`src/rtl/tts_host_msg_dispatch_if.sv`:
```
// Host-message dispatcher bus: input beat stream, RAM control block request
// and read-return channels, read-response stream and the drop counter.
//
// Handshake rule for every valid/ready pair in this bundle: a transfer happens
// on a rising clock edge where valid and ready are both 1. Once valid is raised
// the sender holds valid and its payload unchanged until that edge. ready may
// change freely. ram_rd_valid is a one-cycle strobe with no back-pressure.
interface tts_host_msg_dispatch_if #(
    parameter int DATA_BYTES = 24,
    parameter int BEAT_BYTES = 8,
    parameter int NUM_RAMS   = 4
);
    logic                             in_valid;
    logic                             in_ready;
    logic [BEAT_BYTES*8-1:0]          in_data;
    logic                             in_last;
    logic [NUM_RAMS-1:0]              ram_req_valid;
    logic [NUM_RAMS-1:0]              ram_req_ready;
    logic                             ram_we;
    logic [15:0]                      ram_addr;
    logic [DATA_BYTES-1:0]            ram_be;
    logic [DATA_BYTES*8-1:0]          ram_wdata;
    logic [NUM_RAMS-1:0]              ram_rd_valid;
    logic [NUM_RAMS*DATA_BYTES*8-1:0] ram_rd_data;
    logic                             resp_valid;
    logic                             resp_ready;
    logic [DATA_BYTES*8-1:0]          resp_data;
    logic [15:0]                      err_cnt;

    // Host / RAM-side environment.
    modport master (
        output in_valid, in_data, in_last, ram_req_ready, ram_rd_valid,
               ram_rd_data, resp_ready,
        input  in_ready, ram_req_valid, ram_we, ram_addr, ram_be, ram_wdata,
               resp_valid, resp_data, err_cnt
    );

    // Dispatcher.
    modport slave (
        input  in_valid, in_data, in_last, ram_req_ready, ram_rd_valid,
               ram_rd_data, resp_ready,
        output in_ready, ram_req_valid, ram_we, ram_addr, ram_be, ram_wdata,
               resp_valid, resp_data, err_cnt
    );
endinterface

```
`src/rtl/tts_host_msg_dispatch.sv`:
```
// Host-message dispatcher: collects a message (cmd, ram, addr, res, byte
// enables, data) from a beat stream, validates it and issues one write or read
// to the one-hot selected RAM control block; read data returns on the response
// stream. Dropped messages bump a saturating error counter.
// Optional build macro TTS_HOST_TMO_EN: adds a TMO_CYC-cycle timeout on the
// request and read-return waits.
module tts_host_msg_dispatch #(
    parameter int DATA_BYTES = 24,
    parameter int BEAT_BYTES = 8,
    parameter int NUM_RAMS   = 4,
    parameter int TMO_CYC    = 255
) (
    input  logic                          clk,
    input  logic                          rst_n,
    tts_host_msg_dispatch_if.slave        bus,
    output logic [2:0]                    fsm_state
);
    localparam int BE_BYTES  = DATA_BYTES / 8;
    localparam int MSG_BYTES = 5 + BE_BYTES + DATA_BYTES;
    localparam int NB        = MSG_BYTES / BEAT_BYTES;
    localparam int DATA_W    = DATA_BYTES * 8;
    localparam int MSG_W     = MSG_BYTES * 8;
    localparam int CNT_W     = (NB > 1) ? $clog2(NB) : 1;
    localparam logic [CNT_W-1:0] LAST_BEAT = CNT_W'(NB - 1);
    localparam logic [7:0] CMD_WR = 8'h01;
    localparam logic [7:0] CMD_RD = 8'h02;

    if ((DATA_BYTES % 8) != 0 || DATA_BYTES < 8) begin : g_bad_data
        $error("DATA_BYTES must be a positive multiple of 8");
    end
    if ((MSG_BYTES % BEAT_BYTES) != 0) begin : g_bad_beat
        $error("message size must be a multiple of BEAT_BYTES");
    end
    if (NUM_RAMS < 1 || NUM_RAMS > 8) begin : g_bad_rams
        $error("NUM_RAMS must be 1..8");
    end
    if (TMO_CYC < 1 || TMO_CYC > 65535) begin : g_bad_tmo
        $error("TMO_CYC must be 1..65535");
    end

    typedef enum logic [2:0] {
        COLLECT = 3'd0,
        DRAIN   = 3'd1,
        DECODE  = 3'd2,
        ISSUE   = 3'd3,
        WAIT_RD = 3'd4,
        RESP    = 3'd5
    } state_t;

    state_t              state;
    logic [CNT_W-1:0]    beat_cnt;
    logic [MSG_W-1:0]    msg;
    logic [NUM_RAMS-1:0] sel;
    logic                is_write;
`ifdef TTS_HOST_TMO_EN
    logic [15:0]         tmo_cnt;
`endif

    // Message fields; byte 0 (cmd) sits in the MSBs once all beats are in.
    logic [7:0]            cmd_f;
    logic [7:0]            ram_f;
    logic [15:0]           addr_f;
    logic [7:0]            res_f;
    logic [DATA_BYTES-1:0] be_f;
    logic [DATA_W-1:0]     data_f;

    assign cmd_f  = msg[MSG_W-1  -: 8];
    assign ram_f  = msg[MSG_W-9  -: 8];
    assign addr_f = msg[MSG_W-17 -: 16];
    assign res_f  = msg[MSG_W-33 -: 8];
    assign be_f   = msg[MSG_W-41 -: DATA_BYTES];
    assign data_f = msg[DATA_W-1:0];

    // The reserved byte carries no meaning for the dispatcher.
    logic unused_res;
    assign unused_res = &{1'b0, res_f};

    assign fsm_state = state;

    // A select is usable only when exactly one bit is set and it names an
    // existing RCB channel.
    function automatic logic ram_sel_ok(input logic [7:0] r);
        int   ones;
        logic high;
        ones = 0;
        high = 1'b0;
        for (int i = 0; i < 8; i++) begin
            if (r[i]) begin
                ones++;
                if (i >= NUM_RAMS) high = 1'b1;
            end
        end
        return (ones == 1) && !high;
    endfunction

    function automatic logic [15:0] sat_inc(input logic [15:0] v);
        return (v == 16'hFFFF) ? v : v + 16'd1;
    endfunction

    logic                decode_ok;
    logic                req_hit;
    logic                rd_hit;
    logic [DATA_W-1:0]   rd_slice;

    // Decode verdict, request handshake and read-return slice for the
    // selected channel; strobes on other channels are ignored.
    always_comb begin
        decode_ok = ram_sel_ok(ram_f) && (cmd_f == CMD_WR || cmd_f == CMD_RD);
        req_hit   = |(sel & bus.ram_req_ready);
        rd_hit    = 1'b0;
        rd_slice  = '0;
        for (int i = 0; i < NUM_RAMS; i++) begin
            if (sel[i] && bus.ram_rd_valid[i]) begin
                rd_hit   = 1'b1;
                rd_slice = bus.ram_rd_data[i*DATA_W +: DATA_W];
            end
        end
    end

    // Message FSM with registered outputs; in_ready is 1 only in COLLECT/DRAIN.
    always_ff @(posedge clk or negedge rst_n) begin
        if (!rst_n) begin
            state             <= COLLECT;
            beat_cnt          <= '0;
            msg               <= '0;
            sel               <= '0;
            is_write          <= 1'b0;
            bus.in_ready      <= 1'b0;
            bus.ram_req_valid <= '0;
            bus.ram_we        <= 1'b0;
            bus.ram_addr      <= '0;
            bus.ram_be        <= '0;
            bus.ram_wdata     <= '0;
            bus.resp_valid    <= 1'b0;
            bus.resp_data     <= '0;
            bus.err_cnt       <= '0;
`ifdef TTS_HOST_TMO_EN
            tmo_cnt           <= '0;
`endif
        end else begin
            case (state)
                COLLECT: begin
                    bus.in_ready <= 1'b1;
                    if (bus.in_valid && bus.in_ready) begin
                        msg <= MSG_W'({msg, bus.in_data});
                        if (beat_cnt == LAST_BEAT) begin
                            beat_cnt <= '0;
                            if (bus.in_last) begin
                                state        <= DECODE;
                                bus.in_ready <= 1'b0;
                            end else begin
                                // Overlong message: discard the rest of it.
                                state       <= DRAIN;
                                bus.err_cnt <= sat_inc(bus.err_cnt);
                            end
                        end else if (bus.in_last) begin
                            // Short message: drop and start afresh.
                            beat_cnt    <= '0;
                            bus.err_cnt <= sat_inc(bus.err_cnt);
                        end else begin
                            beat_cnt <= beat_cnt + CNT_W'(1);
                        end
                    end
                end

                DRAIN: begin
                    bus.in_ready <= 1'b1;
                    if (bus.in_valid && bus.in_ready && bus.in_last) begin
                        state <= COLLECT;
                    end
                end

                DECODE: begin
                    if (decode_ok) begin
                        state             <= ISSUE;
                        sel               <= ram_f[NUM_RAMS-1:0];
                        is_write          <= (cmd_f == CMD_WR);
                        bus.ram_req_valid <= ram_f[NUM_RAMS-1:0];
                        bus.ram_we        <= (cmd_f == CMD_WR);
                        bus.ram_addr      <= addr_f;
                        bus.ram_be        <= be_f;
                        bus.ram_wdata     <= data_f;
`ifdef TTS_HOST_TMO_EN
                        tmo_cnt           <= '0;
`endif
                    end else begin
                        state        <= COLLECT;
                        bus.in_ready <= 1'b1;
                        bus.err_cnt  <= sat_inc(bus.err_cnt);
                    end
                end

                ISSUE: begin
                    if (req_hit) begin
                        bus.ram_req_valid <= '0;
`ifdef TTS_HOST_TMO_EN
                        tmo_cnt           <= '0;
`endif
                        if (is_write) begin
                            state        <= COLLECT;
                            bus.in_ready <= 1'b1;
                        end else begin
                            state <= WAIT_RD;
                        end
                    end
`ifdef TTS_HOST_TMO_EN
                    else if (tmo_cnt == 16'(TMO_CYC - 1)) begin
                        bus.ram_req_valid <= '0;
                        bus.err_cnt       <= sat_inc(bus.err_cnt);
                        state             <= COLLECT;
                        bus.in_ready      <= 1'b1;
                    end else begin
                        tmo_cnt <= tmo_cnt + 16'd1;
                    end
`endif
                end

                WAIT_RD: begin
                    if (rd_hit) begin
                        bus.resp_data  <= rd_slice;
                        bus.resp_valid <= 1'b1;
                        state          <= RESP;
                    end
`ifdef TTS_HOST_TMO_EN
                    else if (tmo_cnt == 16'(TMO_CYC - 1)) begin
                        bus.err_cnt  <= sat_inc(bus.err_cnt);
                        state        <= COLLECT;
                        bus.in_ready <= 1'b1;
                    end else begin
                        tmo_cnt <= tmo_cnt + 16'd1;
                    end
`endif
                end

                RESP: begin
                    if (bus.resp_ready) begin
                        bus.resp_valid <= 1'b0;
                        state          <= COLLECT;
                        bus.in_ready   <= 1'b1;
                    end
                end

                default: begin
                    state        <= COLLECT;
                    bus.in_ready <= 1'b1;
                end
            endcase
        end
    end
endmodule

```
`src/flat_wrapper.sv`:
```
// flat-port wrapper written by rule: the top's interface ports become plain ports
module tts_host_msg_dispatch_flat 
#(
    parameter int DATA_BYTES = 24,
    parameter int BEAT_BYTES = 8,
    parameter int NUM_RAMS   = 4,
    parameter int TMO_CYC    = 255
)
  (clk, rst_n, fsm_state, bus_in_valid, bus_in_data, bus_in_last, bus_ram_req_ready, bus_ram_rd_valid, bus_ram_rd_data, bus_resp_ready, bus_in_ready, bus_ram_req_valid, bus_ram_we, bus_ram_addr, bus_ram_be, bus_ram_wdata, bus_resp_valid, bus_resp_data, bus_err_cnt);
  tts_host_msg_dispatch_if #(.DATA_BYTES(DATA_BYTES), .BEAT_BYTES(BEAT_BYTES), .NUM_RAMS(NUM_RAMS)) bus_i ();
  input  logic clk;
  input  logic rst_n;
  output logic [2:0] fsm_state;
  input wire logic [$bits(bus_i.in_valid)-1:0] bus_in_valid;
  input wire logic [$bits(bus_i.in_data)-1:0] bus_in_data;
  input wire logic [$bits(bus_i.in_last)-1:0] bus_in_last;
  input wire logic [$bits(bus_i.ram_req_ready)-1:0] bus_ram_req_ready;
  input wire logic [$bits(bus_i.ram_rd_valid)-1:0] bus_ram_rd_valid;
  input wire logic [$bits(bus_i.ram_rd_data)-1:0] bus_ram_rd_data;
  input wire logic [$bits(bus_i.resp_ready)-1:0] bus_resp_ready;
  output wire logic [$bits(bus_i.in_ready)-1:0] bus_in_ready;
  output wire logic [$bits(bus_i.ram_req_valid)-1:0] bus_ram_req_valid;
  output wire logic [$bits(bus_i.ram_we)-1:0] bus_ram_we;
  output wire logic [$bits(bus_i.ram_addr)-1:0] bus_ram_addr;
  output wire logic [$bits(bus_i.ram_be)-1:0] bus_ram_be;
  output wire logic [$bits(bus_i.ram_wdata)-1:0] bus_ram_wdata;
  output wire logic [$bits(bus_i.resp_valid)-1:0] bus_resp_valid;
  output wire logic [$bits(bus_i.resp_data)-1:0] bus_resp_data;
  output wire logic [$bits(bus_i.err_cnt)-1:0] bus_err_cnt;
  assign bus_i.in_valid = bus_in_valid;
  assign bus_i.in_data = bus_in_data;
  assign bus_i.in_last = bus_in_last;
  assign bus_i.ram_req_ready = bus_ram_req_ready;
  assign bus_i.ram_rd_valid = bus_ram_rd_valid;
  assign bus_i.ram_rd_data = bus_ram_rd_data;
  assign bus_i.resp_ready = bus_resp_ready;
  assign bus_in_ready = bus_i.in_ready;
  assign bus_ram_req_valid = bus_i.ram_req_valid;
  assign bus_ram_we = bus_i.ram_we;
  assign bus_ram_addr = bus_i.ram_addr;
  assign bus_ram_be = bus_i.ram_be;
  assign bus_ram_wdata = bus_i.ram_wdata;
  assign bus_resp_valid = bus_i.resp_valid;
  assign bus_resp_data = bus_i.resp_data;
  assign bus_err_cnt = bus_i.err_cnt;
  tts_host_msg_dispatch #(.DATA_BYTES(DATA_BYTES), .BEAT_BYTES(BEAT_BYTES), .NUM_RAMS(NUM_RAMS), .TMO_CYC(TMO_CYC)) u_core (.clk(clk), .rst_n(rst_n), .bus(bus_i), .fsm_state(fsm_state));
endmodule
```
`config.mk`:
```
export PLATFORM = ihp-sg13g2
export DESIGN_NAME = tts_host_msg_dispatch_flat
export DESIGN_NICKNAME = d
export VERILOG_FILES = /design/src/rtl/tts_host_msg_dispatch_if.sv /design/src/rtl/tts_host_msg_dispatch.sv /design/src/flat_wrapper.sv
export SDC_FILE = /design/constraint.sdc
export NUM_CORES = 2
export LEC_CHECK = 0
export BUFFER_PORTS_ARGS = -buffer_cell sg13g2_buf_2
export CAP_MARGIN = 20
export CORE_AREA = 25 25 415 418
export CTS_BUF_LIST = sg13g2_buf_2
export CTS_CLUSTER_SIZE = 8
export DETAILED_ROUTE_END_ITERATION = 6
export DIE_AREA = 0 0 440 443
export SKIP_CTS_REPAIR_TIMING = 1
export SYNTH_ARGS = -nofsm -noshare
export SYNTH_HDL_FRONTEND = slang
export SYNTH_SLANG_ARGS = --single-unit
```
`constraint.sdc`:
```
create_clock -name clk -period 1.66 [get_ports clk]
set_input_delay 0 -clock clk [delete_from_list [all_inputs] [get_ports clk]]
set_output_delay 0 -clock clk [all_outputs]
set_load 0.05 [all_outputs]
```
; ---- Word level (Yosys, flattened, before mapping)
; Cells that the tools add are included.
[totals]
reg_bits = 712
in_bits = 845
out_inout_bits = 450
wordCells = 121
[op_classes]
addsub = 9
n_eq_ne = 21
n_mux = 53
n_bitwise = 2
n_reduce_logical = 23
[ops]
columns = op, count
row1 = $mux W192, 4
row2 = $add A32 B2 Y32 const B, 7
row3 = $mux W32, 7
row4 = $mux W16, 6
row5 = $eq A32 B2 Y1 const B, 1
row6 = $pmux W16 S2, 1
row7 = $mux W3, 7
row8 = $mux W1, 18
row9 = $pmux W3 S6, 1
row10 = $add A16 B1 Y16 const B, 1
row11 = $eq A16 B16 Y1 const B, 1
row12 = $ne A2 B1 Y1 const B, 7
row13 = $reduce_and A5 Y1, 2
row14 = $eq A8 B1 Y1 const B, 1
row15 = $eq A8 B2 Y1 const B, 1
row16 = $logic_and A1 B1 Y1, 8
row17 = $mux W2, 4
row18 = $mux W4, 2
row19 = $pmux W4 S2, 1
row20 = $eq A3 B2 Y1 const B, 2
row21 = $eq A3 B3 Y1 const B, 2
row22 = $reduce_and A2 Y1, 3
row23 = $reduce_and A3 Y1, 2
row24 = $reduce_and A6 Y1, 1
row25 = 15 further kinds, 18

; ---- Logic depth before layout (Yosys ltp)
[logic_depth]
depth_word = 20
mapped_depth = 9

; ---- Worst setup path before layout
; No wires, ideal clock.
[synth_timing]
path_type = register -> register
from = register u_core.state[2] (netlist: u_core.fsm_state[2])
to = register u_core.bus.ram_wdata[185] (netlist name)
setup_time_ns = 0.123
t_arrival_ns = 1.245
required_ns = 1.537
path_slack_ns = 0.292
stages_incl_launch_ff = 10
path_buffers = 5
synth_period_minus_slack_ns = 1.368
cell_sequence = dfrbpq_1 -> buf_8 -> nor2_2 -> nand4_1 -> nor4_2 -> buf_8 -> buf_16 -> buf_16 -> buf_16 -> mux2_1
[synth_via]
elab_chain_cells = 2
[synth_rtl]
columns = item, line
row1 = start: declaration, tts_host_msg_dispatch.sv:50  ; state_t state;
row2 = start signal: assignment, tts_host_msg_dispatch.sv:123  ; state <= COLLECT;
row3 = start signal: assignment, tts_host_msg_dispatch.sv:149  ; state <= DECODE;
row4 = start signal: assignment, tts_host_msg_dispatch.sv:153  ; state <= DRAIN;
row5 = $eq A3 B2 Y1, tts_host_msg_dispatch.sv:141  ; case (state)
row6 = $reduce_and A2 Y1 (no line), -
; No other way between the ends.
; A chain may end at the register's enable or synchronous reset.

; ---- Final worst setup path
[layout_timing]
from = register u_core.sel[3]
to = register u_core.bus.resp_data[23] (netlist name)
[layout_via]
elab_chain_cells = 3
[layout_rtl]
columns = item, line
row1 = start: declaration, tts_host_msg_dispatch.sv:53  ; logic [NUM_RAMS-1:0] sel;
row2 = start signal: assignment, tts_host_msg_dispatch.sv:176  ; sel <= ram_f[NUM_RAMS-1:0];
row3 = $logic_and A1 B1 Y1 *, tts_host_msg_dispatch.sv:113  ; if (sel[i] && bus.ram_rd_valid[i]) begin
row4 = $mux W1, tts_host_msg_dispatch.sv:113
row5 = $reduce_and A2 Y1 (no line), -
; Mark *: on every way between the ends. The rest lies on a longest branch, timed or not.

==> metrics.log <==
[metrics] status: complete, but fails checks
[metrics] violations in the final reports: hold timing, fanout limit, setup timing
[metrics] count of pins over their slew limit: 0
[metrics] most prevalent standard cell on the critical path: sg13g2_buf_1
[metrics] worst slew margin relative to its limit: 0.8059
[metrics] number of clock sinks: 704
[metrics] net count reported at finish: 6086
[metrics] H-tree levels: 5
[metrics] Antenna Violating Nets Remaining: 0
[metrics] violation count after the first detailed-routing iteration: 4849
[metrics] cell breakdown of the critical path: nand2_2 -> buf_8 -> buf_4 -> buf_1 -> buf_1 -> buf_1 -> nor2_1 -> nor4_1 -> a21o_1
[metrics] area grow syn2layout: 52.46%
[metrics] setup skew after layout: 0.08497 ns
[metrics] post-synthesis average cell area: 23.00 um2
[metrics] total number of yosys warnings: 1
[metrics] width of the die: 440 um
[metrics] DP Cell Count: 4136
[metrics] sequential fraction of the synthesis area: 0.5916
[metrics] min cycle time layout: 1.701 ns
[metrics] Setup Crit Path Kind: register to register
[metrics] TritonCTS clock tree: built
[metrics] endpoint of the worst-slack reg-to-reg timing path: u_core.bus.resp_data[23]
[metrics] clock slew seen by the registers of the worst setup and hold paths: 0.08 ns
[metrics] number of standard cells after synthesis: 2535
[metrics] routed length on Metal4: 33870 um
[metrics] post-route worst hold slack: -0.4211 ns
[metrics] number of placement rows: 103
[metrics] residual DRC count: 0
[metrics] die height: 443 um
[metrics] number of max-fanout violations in the final report: 1
[metrics] post-layout utilization of the core: 0.5865
[metrics] WP data required: 2.28 ns
[metrics] core region area: 151600 um2
[metrics] element type at the critical path end: register
[metrics] transition time at the pin with the least slew margin: 0.4868 ns
[metrics] worst-case vdd ir drop: 14910 uV
[metrics] net count of the mapped netlist: 3380
[metrics] distinct cell type count after synthesis: 34
[metrics] HPWL after detailed placement: 186900 um
[metrics] main combinational cell family by area after synthesis: multiplexers
[metrics] fraction of the mapped netlist area in compound gates: 0.09420
[metrics] Max stage delay on crit path: 0.23 ns
[metrics] synthesized area: 58300 um2
[metrics] flip-flop and latch count after synthesis: 704
[metrics] type of origin of the critical path: register
[metrics] First-pass DRT Iterations: 6
[metrics] weighted congestion at the end of routability-driven global placement: 0.7758
[metrics] total routed wirelength: 252700 um
[metrics] Worst Setup SP: u_core.sel[3]
[metrics] Metal3 wirelength from detailed routing: 108000 um
[metrics] average wire length per cell after detail routing: 47.33 um
[metrics] Period Utilization, post-route: 1.025
[metrics] Leakage: 4804 nW
[metrics] flop2flop setup slack: -0.04 ns
[metrics] count of cells along the worst register-to-register path: 9
[metrics] vias in the first global route: 29400
[metrics] post-synthesis share of cell area spent on xor and xnor gates: 0.004233
[metrics] number of maximum-capacitance violations: 0
[metrics] min-delay src: bus_ram_rd_data[133]
[metrics] via count: 35940
[metrics] crit path setup slack, layout: -0.04118 ns
[metrics] routed length on Metal2: 107800 um
[metrics] Die Footprint: 194900 um2
[metrics] Root Buffer: sg13g2_buf_2
[metrics] final std cells w/o fill: 5340
[metrics] antenna violations before repair: 6
[metrics] number of hold-slack violations in the final timing report: 194
[metrics] crit path DAT: 2.32 ns
[metrics] total track usage: 0.1362
[metrics] launch point of the worst reg-to-reg path: u_core.sel[3]
[metrics] crit path to: u_core.bus.resp_data[23]
[metrics] highest attainable clock frequency: 0.5878 GHz
[metrics] count of boundary I/O pins: 1295
[metrics] via density per instance: 6.731
[metrics] min-delay worst type: input pin to register
[metrics] layout cell share with drive strength beyond 1: 0.3208
[metrics] number of buffers on the longest clock path: 4
[metrics] clock buffers created by TritonCTS: 213
[metrics] number of failing setup endpoints in the final timing report: 4
[metrics] IO Port Bufs: 1294
[metrics] slowest stage cell on the critical path: sg13g2_buf_1
[metrics] starting density of the core: 0.3847
[metrics] Congestion Overflow GR: 0
[metrics] Power Density: 497.0 nW/um2
[metrics] post-synthesis mux area share: 0.1513
[metrics] maximum number of pins on one net before global-route repair: 17
[metrics] flip-flop cell with the highest count after synthesis: sg13g2_dfrbpq_1
[metrics] worst skew pair latency: 0.74 ns
[metrics] # Taps: 0
[metrics] largest fanout on the critical path: 8
[metrics] global-route wire length before repair: 284800 um
[metrics] simple-gate area share of the yosys netlist: 0.1017
==> worst min path at each step <==
| stage | cells past startpoint | end |
|---|---|---|
| final | 4 | u_core.bus.resp_data[133] |
| after global routing | 4 | u_core.bus.resp_data[142] |
| after CTS | 2 | u_core.msg[15] |
| after detailed placement | 2 | u_core.msg[17] |
| after global placement | 2 | u_core.msg[42] |
| after floorplan | 0 | u_core.beat_cnt[0] |
==> registers in the layout (all words and copies together), names as in the netlist <==
name and cells:
u_core.bus.resp_valid 1, u_core.bus.ram_we 1, u_core.sel 4, u_core.fsm_state 3, u_core.bus.in_ready 1, u_core.beat_cnt 2, u_core.bus.ram_addr 16, u_core.msg 248
u_core.bus.ram_wdata 192, u_core.bus.err_cnt 16, u_core.bus.resp_data 192, u_core.bus.ram_req_valid 4, u_core.bus.ram_be 24
==> critical path, delay by kind of cell, from the launching register on <==
| kind | cells | cell delay (ns) |
|---|---|---|
| flops | 1 | 0.21 |
| compound gates | 1 | 0.14 |
| buf+inv | 5 | 0.88 |
| simple gates | 3 | 0.37 |
==> kinds of logic after synthesis <==
logic type	after synthesis
simple gates	669
compound gates	411
buf+inv	248
xor+xnor	17
flops	704
mux	486
==> layer usage <==
metal,global-route usage,vias up,share of wire
Metal1,-,15420,-
Metal3,0.2307,3238,0.43
Metal5,0.001843,-,0.012
Metal4,0.01167,356,0.13
Metal2,0.3086,16930,0.43
==> cell usage in the layout, fill, tap and decap left out <==
master and n:
sg13g2_buf_2 1599, sg13g2_dlygate4sd3_1 889, sg13g2_dfrbpq_1 704, sg13g2_mux2_1 486
sg13g2_nor2_1 392, sg13g2_buf_1 387, sg13g2_a21o_1 195, sg13g2_a221oi_1 192
sg13g2_nor4_1 181, sg13g2_inv_1 91, sg13g2_buf_8 41, sg13g2_nor4_2 26
sg13g2_nand2_1 23, sg13g2_buf_4 21, sg13g2_o21ai_1 14, sg13g2_inv_2 13
sg13g2_xor2_1 12, sg13g2_antennanp 9, sg13g2_nor3_1 7, sg13g2_nand3_1 7
sg13g2_nand2b_1 6, sg13g2_a22oi_1 6, sg13g2_xnor2_1 5, sg13g2_nand4_1 4
sg13g2_and2_1 4, sg13g2_a21oi_1 4, sg13g2_nor2b_1 4, sg13g2_nand2_2 3
sg13g2_nand3b_1 3, sg13g2_nor2_2 2, sg13g2_or4_1 2, sg13g2_inv_4 2
sg13g2_nor3_2 1, sg13g2_nor2b_2 1, sg13g2_or2_1 1, sg13g2_and4_1 1
sg13g2_and3_1 1, sg13g2_buf_16 1
==> metrics by stage <==
step                      area [um2]  setup TNS (ns)  total power [W]  hold slack, ns  setup slack, ns
after floorplan                58300               0          0.03334         0.09701           0.2921
after global placement         71700               0          0.03577          0.1917           0.1071
after detailed placement       71720               0          0.03588          0.1928          0.05876
after CTS                      74200               0          0.04267         -0.5965         0.009317
after global routing           88870          -1.424          0.04572         -0.5414         -0.09532
final                          88890         -0.1136          0.04418         -0.4211         -0.04118
==> cells in the mapped netlist, types with 2 or more instances <==
cell type	n	area share
sg13g2_dfrbpq_1	704	0.59
sg13g2_mux2_1	486	0.15
sg13g2_nor2_1	392	0.049
sg13g2_a21o_1	195	0.042
sg13g2_a221oi_1	192	0.048
sg13g2_nor4_1	190	0.035
sg13g2_buf_2	97	0.015
sg13g2_buf_4	56	0.014
sg13g2_buf_8	48	0.019
sg13g2_buf_1	24	0.0030
sg13g2_nand2_1	24	0.0030
sg13g2_inv_1	18	0.0017
sg13g2_nor4_2	17	0.0063
sg13g2_o21ai_1	14	0.0022
sg13g2_xor2_1	12	0.0030
sg13g2_nand3_1	7	0.0011
sg13g2_nor3_1	7	0.0011
sg13g2_a22oi_1	6	0.0011
sg13g2_nand2b_1	6	0.00093
sg13g2_buf_16	5	0.0039
sg13g2_xnor2_1	5	0.0012
sg13g2_a21oi_1	4	0.00062
sg13g2_and2_1	4	0.00062
sg13g2_nand4_1	4	0.00075
sg13g2_nor2b_1	4	0.00062
sg13g2_nand3b_1	3	0.00065
sg13g2_nand2_2	2	0.00037
sg13g2_nor2_2	2	0.00037
sg13g2_or4_1	2	0.00050
==> report_power, final <==
part	internal, W	switching (W)
Combinational	0.00474	0.00294
Sequential	0.0275	0.00172
Clock	0.00276	0.00449
Total	0.0350	0.00915
==> cell type report <==
cell class / instances / area (um2)
Antenna cell: 9 / 48.99
Sequential cell: 704 / 34490
Inverter: 18 / 97.98
Clock buffer: 217 / 1969
Multi-Input combinational cell: 1583 / 20590
Clock inverter: 88 / 513.5
Fill cell: 7100 / 62670
Timing Repair Buffer: 2721 / 31180
Note: power is estimated with default switching activity, not from simulation.
